--- config.mk ---
export PLATFORM = ihp-sg13g2
export DESIGN_NAME = mesi_dir_arbiter
export DESIGN_NICKNAME = d
export VERILOG_FILES = /design/src/rtl/mesi_pkg.sv /design/src/rtl/rr_arbiter.sv /design/src/rtl/mesi_dir_arbiter.sv
export SDC_FILE = /design/constraint.sdc
export NUM_CORES = 1
export LEC_CHECK = 0
export BUFFER_PORTS_ARGS = -buffer_cell sg13g2_buf_2
export CORE_MARGIN = 30
export CORE_UTILIZATION = 55
export CTS_CLUSTER_SIZE = 8
export DETAILED_ROUTE_END_ITERATION = 8
export PLACE_DENSITY_LB_ADDON = 0.15
export SETUP_SLACK_MARGIN = 0.05
export SYNTH_ARGS = -nofsm -noshare
export SYNTH_HDL_FRONTEND = slang
export SYNTH_SLANG_ARGS = --single-unit
--- constraint.sdc ---
create_clock -name clk -period 1.8 [get_ports clk]
set_input_delay 0.27 -clock clk [delete_from_list [all_inputs] [get_ports clk]]
set_output_delay 0.27 -clock clk [all_outputs]
set_load 0.01 [all_outputs]
--- src/rtl/mesi_pkg.sv ---
// Shared types for the MESI directory: line states, directory FSM states
// and the kind of request being serviced.
package mesi_pkg;

  typedef enum logic [1:0] {
    LINE_I,
    LINE_S,
    LINE_E,
    LINE_M
  } line_state_e;

  typedef enum logic [1:0] {
    IDLE,
    INVAL,
    WAIT_ACK,
    GRANT
  } dir_state_e;

  typedef enum logic {
    RD,
    UPG
  } req_kind_e;

endpackage

--- src/rtl/rr_arbiter.sv ---
// Combinational round-robin arbiter: scans the request vector starting at
// ptr and returns the first requester as a one-hot winner.
module rr_arbiter
  import mesi_pkg::*;
#(
  parameter int NUM_CORES = 4,
  parameter int IDW       = $clog2(NUM_CORES)
) (
  input  logic [NUM_CORES-1:0] req,
  input  logic [IDW-1:0]       ptr,
  output logic [NUM_CORES-1:0] gnt,
  output logic                 valid
);

  logic [IDW-1:0] idx;

  // Walk the cores from ptr upward with wrap-around; first hit wins
  always_comb begin
    gnt   = '0;
    valid = 1'b0;
    idx   = '0;
    for (int k = 0; k < NUM_CORES; k++) begin
      idx = IDW'((int'(ptr) + k) % NUM_CORES);
      if (!valid && req[idx]) begin
        gnt[idx] = 1'b1;
        valid    = 1'b1;
      end
    end
  end

endmodule

--- src/rtl/mesi_dir_arbiter.sv ---
// Per-line MESI directory controller: arbitrates read-fill and upgrade
// requests, invalidates sharers/owner, collects acks and grants the winner.
module mesi_dir_arbiter
  import mesi_pkg::*;
#(
  parameter int NUM_CORES   = 4,
  parameter int ACK_TIMEOUT = 64,
  parameter int IDW         = $clog2(NUM_CORES)
) (
  input  logic                 clk,
  input  logic                 rst_n,
  input  logic [NUM_CORES-1:0] rd_req,
  input  logic [NUM_CORES-1:0] upg_req,
  input  logic [NUM_CORES-1:0] inval_ack,
  input  logic [NUM_CORES-1:0] wb_valid,
  output logic [NUM_CORES-1:0] remote_inval,
  output logic [NUM_CORES-1:0] grant_exclusive,
  output logic [NUM_CORES-1:0] rd_grant,
  output logic                 l2_wb_strobe,
  output logic                 busy,
  output logic                 timeout_err,
  output logic [NUM_CORES-1:0] sharers,
  output logic                 owner_valid,
  output logic [IDW-1:0]       owner_id
);

  localparam int TW = $clog2(ACK_TIMEOUT) + 1;
  localparam logic [NUM_CORES-1:0] ONE = {{(NUM_CORES-1){1'b0}}, 1'b1};

  dir_state_e           state_q, state_d;
  logic [IDW-1:0]       rr_ptr_q, win_q, arb_idx;
  req_kind_e            kind_q, arb_kind, grant_kind;
  logic [NUM_CORES-1:0] pending_q, pending_d, targets_q;
  logic [NUM_CORES-1:0] eff_req, arb_oh, arb_targets, owner_oh, acc_ack, grant_oh;
  logic                 arb_valid, timeout_hit;
  logic [TW-1:0]        timer_q;

  assign eff_req = rd_req | upg_req;
  assign acc_ack = inval_ack & pending_q;

  rr_arbiter #(
    .NUM_CORES(NUM_CORES),
    .IDW      (IDW)
  ) u_arb (
    .req  (eff_req),
    .ptr  (rr_ptr_q),
    .gnt  (arb_oh),
    .valid(arb_valid)
  );

  // Decode the winner and work out whom it must invalidate; a core raising both requests is an upgrade
  always_comb begin
    arb_idx = '0;
    for (int i = 0; i < NUM_CORES; i++) begin
      if (arb_oh[i]) arb_idx = IDW'(i);
    end
    arb_kind    = upg_req[arb_idx] ? UPG : RD;
    owner_oh    = (owner_valid && owner_id != arb_idx) ? (ONE << owner_id) : '0;
    arb_targets = (arb_kind == UPG) ? ((sharers & ~arb_oh) | owner_oh) : owner_oh;
  end

  // Grant goes to the fresh winner on a direct IDLE->GRANT, else to the latched one
  always_comb begin
    grant_oh   = (state_q == IDLE) ? arb_oh : (ONE << win_q);
    grant_kind = (state_q == IDLE) ? arb_kind : kind_q;
  end

  // Next-state logic; acks are honoured in INVAL as well as WAIT_ACK
  always_comb begin
    state_d     = state_q;
    pending_d   = pending_q;
    timeout_hit = 1'b0;
    case (state_q)
      IDLE: begin
        if (arb_valid) begin
          if (arb_targets == '0) begin
            state_d = GRANT;
          end else begin
            pending_d = arb_targets;
            state_d   = INVAL;
          end
        end
      end
      INVAL: begin
        pending_d = pending_q & ~inval_ack;
        state_d   = (pending_d == '0) ? GRANT : WAIT_ACK;
      end
      WAIT_ACK: begin
        pending_d = pending_q & ~inval_ack;
        if (pending_d == '0) begin
          state_d = GRANT;
        end else if (timer_q == TW'(ACK_TIMEOUT - 1)) begin
          pending_d   = '0;
          timeout_hit = 1'b1;
          state_d     = GRANT;
        end
      end
      GRANT:   state_d = IDLE;
      default: state_d = IDLE;
    endcase
  end

  // FSM state, pending mask, ack timer, latched winner and rr pointer
  always_ff @(posedge clk or negedge rst_n) begin
    if (!rst_n) begin
      state_q   <= IDLE;
      pending_q <= '0;
      timer_q   <= '0;
      win_q     <= '0;
      kind_q    <= RD;
      targets_q <= '0;
      rr_ptr_q  <= '0;
    end else begin
      state_q   <= state_d;
      pending_q <= pending_d;
      if (state_q == WAIT_ACK) begin
        timer_q <= timer_q + 1'b1;
      end else if (state_q == GRANT) begin
        timer_q <= '0;
      end
      if (state_q == IDLE && arb_valid) begin
        win_q     <= arb_idx;
        kind_q    <= arb_kind;
        targets_q <= arb_targets;
      end
      if (state_q == GRANT) begin
        rr_ptr_q <= (win_q == IDW'(NUM_CORES - 1)) ? '0 : win_q + 1'b1;
      end
    end
  end

  // Registered pulse and status outputs, computed from the upcoming state
  always_ff @(posedge clk or negedge rst_n) begin
    if (!rst_n) begin
      remote_inval    <= '0;
      grant_exclusive <= '0;
      rd_grant        <= '0;
      l2_wb_strobe    <= 1'b0;
      busy            <= 1'b0;
      timeout_err     <= 1'b0;
    end else begin
      remote_inval    <= (state_d == INVAL) ? pending_d : '0;
      grant_exclusive <= (state_d == GRANT && grant_kind == UPG) ? grant_oh : '0;
      rd_grant        <= (state_d == GRANT && grant_kind == RD) ? grant_oh : '0;
      l2_wb_strobe    <= (state_q == INVAL || state_q == WAIT_ACK) && |(acc_ack & wb_valid);
      busy            <= (state_d != IDLE);
      timeout_err     <= timeout_err | timeout_hit;
    end
  end

  // Directory update as the grant is issued: targets drop out, winner joins
  always_ff @(posedge clk or negedge rst_n) begin
    if (!rst_n) begin
      sharers     <= '0;
      owner_valid <= 1'b0;
      owner_id    <= '0;
    end else if (state_q == GRANT) begin
      sharers <= (sharers & ~targets_q) | (ONE << win_q);
      if (kind_q == UPG) begin
        owner_valid <= 1'b1;
        owner_id    <= win_q;
      end else if (owner_valid && targets_q[owner_id]) begin
        owner_valid <= 1'b0;
      end
    end
  end

endmodule

==> results of run 1 <==
-- critical path: stages, from the launching register on --
cell and delay [ns]:
dfrbpq_1 0.21, buf_1 0.15, nor2_1 0.10, a22oi_1 0.10
and3_1 0.12, a21o_1 0.11, o21ai_1 0.12, buf_4 0.14
a21oi_1 0.07, nor3_1 0.20, nand3b_1 0.13
-- per-stage QoR --
step | total power (uW) | utilization, % | area [sq um]
6_report | 3890 | 65.0 | 5100
3_5_place_dp | 3460 | 62.7 | 4920
4_1_cts | 3860 | 64.6 | 5070
3_3_place_gp | 3430 | 62.7 | 4920
5_1_grt | 4130 | 65.0 | 5100
2_1_floorplan | 2980 | - | 4510
-- placed cells by master, fill, tap and decap left out, drive strengths merged --
| master | instances |
|---|---|
| nand2 | 28 |
| or2 | 8 |
| xor2 | 1 |
| dfrbpq | 44 |
| o21ai | 40 |
| nand3 | 9 |
| mux4 | 1 |
| a22oi | 11 |
| inv | 21 |
| a221oi | 7 |
| nand3b | 6 |
| mux2 | 3 |
| a21oi | 18 |
| and4 | 2 |
| and3 | 5 |
| nor2 | 26 |
| buf | 76 |
| a21o | 15 |
| nor4 | 2 |
| nand2b | 9 |
| and2 | 11 |
| nand4 | 1 |
| nor3 | 10 |
| nor2b | 4 |
-- cells by family after synthesis --
kind of cell / after synthesis
simple gates: 121
compound gates: 91
flops: 44
buf+inv: 32
mux: 4
xor+xnor: 1
-- report_power, final --
group          internal (uW)  switching (uW)
registers               1790             191
logic                    637             865
clock network            190             212
total                   2620            1270
-- routing by layer --
metal   wire, um  vias up  share of wire (%)
Metal5         0        -                  0
Metal4       172        0                1.9
Metal1         -     1189                  -
Metal2      4810     1052                 53
Metal3      4070       49                 45
-- final cells by class --
cell class              instances  share of cell area (%)
flip-flops and latches         44                    42.3
multi-input cells             217                    41.7
repair buffers                 67                    11.2
clock buffers                   9                    2.56
inverters                      17                    1.82
clock inverters                 4                   0.427
-- state kept, by name, indices dropped and copies added, names as in the netlist --
register	cells
state_q	2
targets_q	4
win_q	2
rd_grant	4
kind_q	1
owner_valid	1
pending_q	4
rr_ptr_q	2
sharers	4
grant_exclusive	4
owner_id	2
l2_wb_strobe	1
timer_q	7
remote_inval	4
timeout_err	1
busy	1
-- Yosys cell counts (all sizes together) --
cell    number
xor2         1
nand2       28
a21oi       18
nor2        26
nor3        10
nor2b        4
a21o        15
dfrbpq      44
mux4         1
and2        11
nand3        9
and3         5
inv         17
and4         2
buf         15
mux2         3
nand2b       9
a221oi       7
nor4         2
a22oi       11
nand3b       6
nand4        1
or2          8
o21ai       40
-- worst paths after layout --
path / from / endpoint / slack, ns / cells past startpoint
max: rr_ptr_q[1]$_DFFE_PN0P_ / pending_q[3]$_DFF_PN0_ / 0.23 / 10
min: rst_n / targets_q[2]$_DFFE_PN0P_ / 0.28 / 1
max reg2reg: rr_ptr_q[1]$_DFFE_PN0P_ / pending_q[3]$_DFF_PN0_ / 0.23 / 10
min reg2reg: timeout_err$_DFF_PN0_ / timeout_err$_DFF_PN0_ / 0.29 / 1
max in group asynchronous: rst_n / busy$_DFF_PN0_ / 1.00 / 3
min in group clk: timeout_err$_DFF_PN0_ / timeout_err$_DFF_PN0_ / 0.29 / 1
-- repair_timing --
action | CTS | global route
resized for setup | 0 | 1
setup buffers | 0 | 2
endpoints found under the setup margin | 0 | 7
hold buffers | 0 | 0
==> summary.md, run 1 <==
| Metric | Value |
|---|---|
| Xor/xnor share of the synthesized area | `0.322%` |
| Global-route wire length before repair | `14200 um` |
| Initial Utilization | `57.5%` |
| Port buffer count | `39` |
| Pwr dens | `763 nW/um^2` |
| Die Wd | `151 um` |
| Pre-antenna DRT Iters | `4` |
| CTS tree | `done` |
| CTS H-Tree Depth | `3` |
| Critical Path Sink Type | `register` |
| Root Buffer | `buf_4` |
| Mapped cell area | `4510 sq um` |
| Synth unique cells | `31` |
| Crit path DAT | `1.68 ns` |
| Metal3 Use GR | `8.91%` |
| Highest fanout seen on the critical path | `8` |
| Final setup fails | `0` |
| Routability cong. | `0.515` |
| Row count | `23` |
| DRT iter0 DRCs | `195` |
| Post-Synthesis Cells | `293` |
| Post-placement cell count | `343` |
| Lkg Pwr | `0.192 uW` |
| Pins over their slew limit | `0` |
| Relative slew slack | `87.9%` |
| Wire length per cell | `25.3 um` |
| Peak supply drop | `5.38 mV` |
| Synth area leaders | `dfrbpq_1 48%, o21ai_1 8.0%, nand2_1 4.5%` |
| Final WS setup | `0.226 ns` |
| Compound-gate portion of the synthesized area | `20.9%` |
| Final Skew | `0.00404 ns` |
| Max-cap violations | `0` |
| Max-fanout violation count | `0` |
| CTS sink cnt | `44` |
| Die area | `22700 sq um` |
| Residual DRC | `0` |
| Syn-to-layout area delta | `13.0%` |
| Critical Path Source Type | `register` |
| Antenna violations before repair | `0` |
| Mux cell area share after synthesis | `2.05%` |
| Outcome | `finished clean` |
| CTS max path bufs | `2` |
| Hpwl dp | `7240 um` |
| Via-to-Cell Ratio | `6.40` |
| Largest family of logic cells by synthesized area | `simple AND/OR/NAND/NOR gates` |
| Post-synthesis sequential area ratio | `47.8%` |
| Register bit count reported by yosys | `44` |
| Via count of the routed design | `2290` |
| Cts bufs inserted | `9` |
| HP Class | `in -> async` |
| Metal2 Usage GRT | `14.0%` |
| Post-route clock period utilization | `87.4%` |
| RSZ-0062 raised after global routing | `no` |
| GRT Total Usage | `5.58%` |
| Syn avg cell area | `15.4 sq um` |
| FF+latch area | `2160 sq um` |
| Share of cells above drive strength 1 | `15.6%` |
| Largest net degree at the start of global routing | `9` |
| Core area | `7850 sq um` |
| Final worst path period need | `1.57 ns` |
| Post-route insts no fill | `358` |
| DP Worst Slack | `0.0338 ns` |
| Worst-Skew Late Latency | `0.23 ns` |
| Final layout net count | `374` |
| Setup Crit Path Kind | `reg -> reg` |
| Global route overflow | `0` |
| Vias in the first global route | `2345` |
| Filler cells | `422` |
| Grt Metal4 use | `0%` |
| Top-level I/O count | `40` |
| ANT nets after route | `0` |
| Leading area contributor after synthesis | `dfrbpq_1` |
| Worst Path Required | `1.91 ns` |
| Final setup TNS | `0 ns` |
| Worst Tran Pin Value | `0.303 ns` |
| Synthesis Warnings | `1` |
| Multi-input logic area | `2120 sq um` |
| Share of the synthesized area in the top cell type | `47.8%` |
| Well Taps | `0` |
| Min Hold Slack | `0.275 ns` |
| ANT cells | `0` |
| Worst-path clk slew | `0.04 ns` |
| Top Usage Layer GRT | `Metal2` |
| Chip height | `151 um` |
| Final wirelength | `9060 um` |
| Syn nets | `311` |
| Max Clock Freq | `0.636 GHz` |
| Post-synthesis simple-gate area fraction | `23.7%` |
| Fin. Hold Viols | `0` |
Note: power is estimated with default switching activity, not from simulation.
==> run 2: changes to the inputs <==
--- a/config.mk
+++ b/config.mk
@@ -5,7 +5,7 @@
 export SDC_FILE = /design/constraint.sdc
 export NUM_CORES = 1
 export LEC_CHECK = 0
-export BUFFER_PORTS_ARGS = -buffer_cell sg13g2_buf_2
+export BUFFER_PORTS_ARGS = -buffer_cell sg13g2_buf_4
 export CORE_MARGIN = 30
 export CORE_UTILIZATION = 55
 export CTS_CLUSTER_SIZE = 8
==> summary.md, run 2 (same netlist as run 1, synthesis figures left out) <==
| Metric | Value |
|---|---|
| Outcome | `finished clean (unchanged)` |
| Setup Crit Path Kind | `reg -> reg (unchanged)` |
| Fin util | `67.6% (was 65.0%)` |
| Metal3 wire len | `4110 um (was 4070 um)` |
| Vias in the first global route | `2288 (was 2345)` |
| Final Instance Area | `5310 sq um (was 5100 sq um)` |
| Final Skew | `0.00685 ns (was 0.00404 ns)` |
| HP Class | `in -> async (unchanged)` |
| Final layout net count | `375 (was 374)` |
| Max Clock Freq | `0.609 GHz (was 0.636 GHz)` |
| Sequential Power Share | `50.6% (was 51.0%)` |
| Switching Share | `32.5% (was 32.6%)` |
| CTS tree | `done (unchanged)` |
| Critical-path cell list | `and4_1 -> nand3_1 -> o21ai_1 -> nor2b_1 -> a221oi_1 -> nand2_1 -> a21o_1 -> nor3_1 (was buf_1 -> nor2_1 -> a22oi_1 -> and3_1 -> a21o_1 -> o21ai_1 -> buf_4 -> a21oi_1 -> nor3_1 -> nand3b_1)` |
| Top-level I/O count | `40 (unchanged)` |
| Placed Area | `5150 sq um (was 4920 sq um)` |
| Final wirelength | `9340 um (was 9060 um)` |
| P_sw | `1290 uW (was 1270 uW)` |
| Wire length per cell | `26.0 um (was 25.3 um)` |
| ANT nets after route | `0 (unchanged)` |
| Clock power share | `10.4% (was 10.3%)` |
| Highest fanout seen on the critical path | `7 (was 8)` |
| Antenna violations before repair | `0 (unchanged)` |
| R2R Path End | `rd_grant[1]$_DFF_PN0_ (was pending_q[3]$_DFF_PN0_)` |
| Critical Path Source Type | `register (unchanged)` |
| CP max stage delay | `0.26 ns (was 0.21 ns)` |
| Reg with most FFs | `timer_q (unchanged)` |
| Worst path slowest cell | `a221oi_1 (was dfrbpq_1)` |
| Max FFs per register | `7 (unchanged)` |
| R2r startpoint | `timer_q[0]$_DFFE_PN0P_ (was rr_ptr_q[1]$_DFFE_PN0P_)` |
| Worst Path Required | `1.90 ns (was 1.91 ns)` |
| Global-route wire length before repair | `14400 um (was 14200 um)` |
| Global route overflow | `0 (unchanged)` |
| Share of cells above drive strength 1 | `15.0% (was 15.6%)` |
| Max-cap violations | `0 (unchanged)` |
| Critical Path Sink Type | `register (unchanged)` |
| Combinational cell fraction of total power | `39.0% (was 38.6%)` |
| GRT Total Usage | `5.74% (was 5.58%)` |
| Worst-Skew Late Latency | `0.23 ns (about the same)` |
| CTS sink cnt | `44 (unchanged)` |
| Relative slew slack | `84.9% (was 87.9%)` |
| CTS H-Tree Depth | `3 (unchanged)` |
| Cts bufs inserted | `9 (unchanged)` |
| Chip height | `151 um (unchanged)` |
| Post-route clock period utilization | `91.2% (was 87.4%)` |
| Filler cells | `394 (was 422)` |
| Crit path DAT | `1.74 ns (was 1.68 ns)` |
| Core area | `7850 sq um (unchanged)` |
| Internal reg-to-reg setup slack | `0.16 ns (was 0.23 ns)` |
| Metal4 wire len | `240 um (was 172 um)` |
| Row count | `23 (unchanged)` |
| Fin. Hold Viols | `0 (unchanged)` |
| Worst-path clk slew | `0.05 ns (was 0.04 ns)` |
| Number of hold buffers added after CTS | `0 (unchanged)` |
| Syn-to-layout area delta | `17.6% (was 13.0%)` |
| Most common cell after layout, fill and taps aside | `buf_4 (was dfrbpq_1)` |
| Routability cong. | `0.511 (was 0.515)` |
| Lkg Pwr | `0.189 uW (was 0.192 uW)` |
| Final worst path period need | `1.64 ns (was 1.57 ns)` |
| Via-to-Cell Ratio | `6.49 (was 6.40)` |
| DRT iter0 DRCs | `142 (was 195)` |
| RSZ-0062 raised after global routing | `no (unchanged)` |
| Port buffer count | `39 (unchanged)` |
| Metal2 WL | `4990 um (was 4810 um)` |
| Well Taps | `0 (unchanged)` |
| Residual DRC | `0 (unchanged)` |
| Peak supply drop | `5.22 mV (was 5.38 mV)` |
| Pins over their slew limit | `0 (unchanged)` |
| ANT cells | `0 (unchanged)` |
| Internal Power | `2680 uW (was 2620 uW)` |
| Worst Tran Pin Value | `0.380 ns (was 0.303 ns)` |
| Largest net degree at the start of global routing | `9 (unchanged)` |
| Most frequent cells in the layout | `49 x buf_4, 44 x dfrbpq_1, 40 x o21ai_1 (was 44 x dfrbpq_1, 40 x o21ai_1, 40 x buf_2)` |
| Die area | `22700 sq um (unchanged)` |
| Initial Utilization | `57.5% (unchanged)` |
| Pwr dens | `748 nW/um^2 (was 763 nW/um^2)` |
| Die Wd | `151 um (unchanged)` |
| Hpwl dp | `7510 um (was 7240 um)` |
| Max-fanout violation count | `0 (unchanged)` |
| Final setup fails | `0 (unchanged)` |
| Via count of the routed design | `2330 (was 2290)` |
| Worst-case reg-to-reg path depth | `8 (was 10)` |
| Root Buffer | `buf_4 (unchanged)` |
| Pre-antenna DRT Iters | `4 (unchanged)` |
| CTS max path bufs | `2 (unchanged)` |
[run 2: changes by cell type in the layout (fill, tap and decap cells not counted), sizes merged]
| cell | delta |
|---|---|
| buf | +1 |
[run 2: per-stage QoR]
step / hold slack (ns) / total power [uW] / setup WS, ns / std cells / setup TNS, ns
5_1_grt: 0.209 / 4200 / 0.0516 / 359 / 0
2_1_floorplan: 0.288 / 2980 / 0.259 / 293 / 0
3_5_place_dp: 0.287 / 3550 / 0.0463 / 345 / 0
3_3_place_gp: 0.280 / 3530 / -0.00357 / 345 / -0.00357
4_1_cts: 0.229 / 3970 / 0.194 / 358 / 0
6_report: 0.233 / 3970 / 0.158 / 359 / 0
[run 2: worst max-delay path: cells and delay by family, from the launching register on]
family	cells	cell delay [ns]
compound gates	3	0.56
flops	1	0.25
simple gates	5	0.69
[run 2: worst max-delay path by stage]
stage / start / end / slack [ns] / depth (start not counted)
final: timer_q[0]$_DFFE_PN0P_ / rd_grant[1]$_DFF_PN0_ / 0.16 / 8
after detailed placement: upg_req[1] / rd_grant[0]$_DFF_PN0_ / 0.05 / 9
after global placement: upg_req[1] / rd_grant[0]$_DFF_PN0_ / -0.004 / 9
after floorplan: upg_req[3] / rd_grant[2]$_DFF_PN0_ / 0.26 / 9
after global routing: timer_q[0]$_DFFE_PN0P_ / rd_grant[3]$_DFF_PN0_ / 0.05 / 8
after CTS: timer_q[0]$_DFFE_PN0P_ / rd_grant[0]$_DFF_PN0_ / 0.19 / 8
[run 2: cell type report]
| cell class | instances | area, sq um | share of cell area (%) |
|---|---|---|---|
| multi-input combinational | 217 | 2120 | 39.9 |
| clock inverter | 4 | 21.8 | 0.410 |
| inverter | 17 | 92.5 | 1.74 |
| sequential | 44 | 2160 | 40.6 |
| timing repair buffer | 68 | 786 | 14.8 |
| clock buffer | 9 | 131 | 2.46 |
[run 2: routing by layer]
| layer | global-route usage (%) | up-vias | part of all wire, % |
|---|---|---|---|
| Metal1 | - | 1198 | - |
| Metal2 | 14.6 | 1064 | 53 |
| Metal5 | 0 | - | 0 |
| Metal3 | 8.96 | 68 | 44 |
| Metal4 | 0 | 0 | 2.6 |
[run 2: power by group through the flow]
stage	Clock [uW]	Sequential [uW]	Combinational, uW
floorplan	0	1970	1000
global placement	0	2020	1510
detailed placement	0	2020	1530
CTS	423	2010	1540
global route	459	2040	1700
finish	411	2010	1550
[run 2: repair_timing]
item / CTS / global route
setup endpoints to repair: 0 / 2
setup buffers: 0 / 1
endpoints found under the hold margin: 0 / 0
gates resized for setup: 0 / 0
==> run 3: changes to the inputs <==
--- a/config.mk
+++ b/config.mk
@@ -7,7 +7,7 @@
 export LEC_CHECK = 0
 export BUFFER_PORTS_ARGS = -buffer_cell sg13g2_buf_4
 export CORE_MARGIN = 30
-export CORE_UTILIZATION = 55
+export CORE_UTILIZATION = 30
 export CTS_CLUSTER_SIZE = 8
 export DETAILED_ROUTE_END_ITERATION = 8
 export PLACE_DENSITY_LB_ADDON = 0.15
==> summary.md, run 3 (same netlist as run 1, synthesis figures left out) <==
| Metric | Value |
|---|---|
| ANT cells | `0 (unchanged)` |
| Antenna violations before repair | `0 (unchanged)` |
| Critical Path Sink Type | `register (unchanged)` |
| Hpwl dp | `7990 um (was 7510 um)` |
| Peak supply drop | `7.00 mV (was 5.22 mV)` |
| Wire length per cell | `27.8 um (was 26.0 um)` |
| FF+latch area | `2160 sq um (unchanged)` |
| Max Clock Freq | `0.618 GHz (was 0.609 GHz)` |
| Multi-input logic area | `2120 sq um (about the same)` |
| Min Hold Slack | `0.255 ns (was 0.233 ns)` |
| Pre-antenna DRT Iters | `4 (unchanged)` |
| CTS max path bufs | `2 (unchanged)` |
| CTS sink cnt | `44 (unchanged)` |
| Root Buffer | `buf_4 (unchanged)` |
| DRT iter0 DRCs | `116 (was 142)` |
| Highest fanout seen on the critical path | `7 (unchanged)` |
| Worst Path Required | `1.90 ns (about the same)` |
| Fin. Hold Viols | `0 (unchanged)` |
| Pins over their slew limit | `0 (unchanged)` |
| GRT Total Usage | `4.11% (was 5.74%)` |
| Die Wd | `183 um (was 151 um)` |
| Well Taps | `0 (unchanged)` |
| Final layout net count | `377 (was 375)` |
| Outcome | `finished clean (unchanged)` |
| Final setup fails | `0 (unchanged)` |
| Lkg Pwr | `0.609 uW (was 0.189 uW)` |
| Final Instance Area | `5350 sq um (was 5310 sq um)` |
| Max-fanout violation count | `0 (unchanged)` |
| Worst Tran Pin Value | `0.286 ns (was 0.380 ns)` |
| Residual DRC | `0 (unchanged)` |
| Post-route insts no fill | `361 (was 359)` |
| Placed Area | `5180 sq um (was 5150 sq um)` |
| Filler cells | `969 (was 394)` |
| Final Skew | `0.00860 ns (was 0.00685 ns)` |
| Post-route clock period utilization | `89.9% (was 91.2%)` |
| Post-placement cell count | `347 (was 345)` |
| CTS H-Tree Depth | `3 (unchanged)` |
| RSZ-0062 raised after global routing | `no (unchanged)` |
| ANT nets after route | `0 (unchanged)` |
| Via-to-Cell Ratio | `6.33 (was 6.49)` |
| Metal3 wire len | `4270 um (was 4110 um)` |
| Setup Crit Path Kind | `reg -> reg (unchanged)` |
| Core area | `14700 sq um (was 7850 sq um)` |
| R2r startpoint | `rr_ptr_q[1]$_DFFE_PN0P_ (was timer_q[0]$_DFFE_PN0P_)` |
| Vias in the first global route | `2371 (was 2288)` |
| CTS tree | `done (unchanged)` |
| R2R Path End | `rd_grant[2]$_DFF_PN0_ (was rd_grant[1]$_DFF_PN0_)` |
| Worst-case reg-to-reg path depth | `9 (was 8)` |
| Max-cap violations | `0 (unchanged)` |
| Relative slew slack | `88.6% (was 84.9%)` |
| Die area | `33400 sq um (was 22700 sq um)` |
| Metal4 wire len | `185 um (was 240 um)` |
| Initial Utilization | `30.6% (was 57.5%)` |
| Max FFs per register | `7 (unchanged)` |
| Syn-to-layout area delta | `18.6% (was 17.6%)` |
| Global route overflow | `0 (unchanged)` |
| Worst-path clk slew | `0.05 ns (about the same)` |
| Row count | `32 (was 23)` |
| Final wirelength | `10000 um (was 9340 um)` |
| Reg with most FFs | `timer_q (unchanged)` |
| Crit path DAT | `1.72 ns (was 1.74 ns)` |
| Chip height | `183 um (was 151 um)` |
| Worst-Skew Late Latency | `0.23 ns (about the same)` |
| Top-level I/O count | `40 (unchanged)` |
| Critical Path Source Type | `register (unchanged)` |
| Cts bufs inserted | `9 (unchanged)` |
| Pwr dens | `752 nW/um^2 (was 748 nW/um^2)` |
| Routability cong. | `0.498 (was 0.511)` |
| HP Class | `in -> async (unchanged)` |
| Largest net degree at the start of global routing | `9 (unchanged)` |
| Metal2 WL | `5570 um (was 4990 um)` |
| Port buffer count | `39 (unchanged)` |
| Most frequent cells in the layout | `49 x buf_4, 44 x dfrbpq_1, 40 x o21ai_1 (unchanged)` |
| Most common cell after layout, fill and taps aside | `buf_4 (unchanged)` |
| Via count of the routed design | `2285 (was 2330)` |
| Final worst path period need | `1.62 ns (was 1.64 ns)` |
| Share of cells above drive strength 1 | `16.9% (was 15.0%)` |
| Internal reg-to-reg setup slack | `0.18 ns (was 0.16 ns)` |
| Global-route wire length before repair | `15700 um (was 14400 um)` |
==> run 3: cell types whose count changed in the layout (fill, tap and decap cells not counted) <==
cell	delta
buf_1	-4
a21oi_2	+1
buf_8	+1
a21oi_1	-1
buf_2	+5
==> run 3: stage by stage <==
stage	setup TNS (ns)	total power [uW]	util, %	worst slack, ns
2_1_floorplan	0	2980	-	0.259
3_3_place_gp	0	3630	35.1	0.0732
3_5_place_dp	-0.0248	3630	35.1	-0.0131
4_1_cts	0	4050	36.1	0.117
5_1_grt	0	4290	36.3	0.0618
6_report	0	4020	36.3	0.182
==> run 3: final cells by class <==
class                           instances  area share, %
Timing Repair Buffer                   70           15.4
Clock inverter                          4          0.407
Sequential cell                        44           40.3
Inverter                               17           1.73
Clock buffer                            9           2.44
Multi-Input combinational cell        217           39.7
==> run 3: worst max path at each step <==
| stage | from | end | slack [ns] | depth (start not counted) |
|---|---|---|---|---|
| floorplan | upg_req[3] | rd_grant[2]$_DFF_PN0_ | 0.26 | 9 |
| finish | rr_ptr_q[1]$_DFFE_PN0P_ | rd_grant[2]$_DFF_PN0_ | 0.18 | 9 |
| global route | rr_ptr_q[1]$_DFFE_PN0P_ | rd_grant[0]$_DFF_PN0_ | 0.06 | 9 |
| detailed placement | upg_req[2] | rd_grant[0]$_DFF_PN0_ | -0.01 | 9 |
| global placement | upg_req[2] | rd_grant[1]$_DFF_PN0_ | 0.07 | 9 |
| CTS | rr_ptr_q[1]$_DFFE_PN0P_ | rd_grant[0]$_DFF_PN0_ | 0.12 | 8 |
==> run 3: where the power goes <==
group	internal, uW	total, uW	switching, uW
Sequential	1790	2010	220
Clock	191	413	222
Combinational	729	1590	866
==> run 3: what timing repair did <==
| action | CTS | global route |
|---|---|---|
| endpoints found under the hold margin | 0 | 0 |
| hold buffers | 0 | 0 |
| resized for setup | 0 | 1 |
| setup buffers | 0 | 1 |
| setup endpoints to repair | 0 | 8 |
==> run 3: metal layers <==
metal | vias up | share of wire, % | GRT usage, %
Metal2 | 1050 | 56 | 10.4
Metal5 | - | 0 | 0
Metal3 | 40 | 43 | 6.46
Metal1 | 1195 | - | -
Metal4 | 0 | 1.8 | 0
==> run 3: worst max-delay path, cell delays in order (launching register included) <==
cell      delay (ns)
dfrbpq_1        0.22
buf_1           0.15
a22oi_1         0.13
nand4_1         0.14
buf_4           0.11
a22oi_1         0.08
nand3b_1        0.23
or2_2           0.22
a21o_1          0.14
nor3_2          0.08
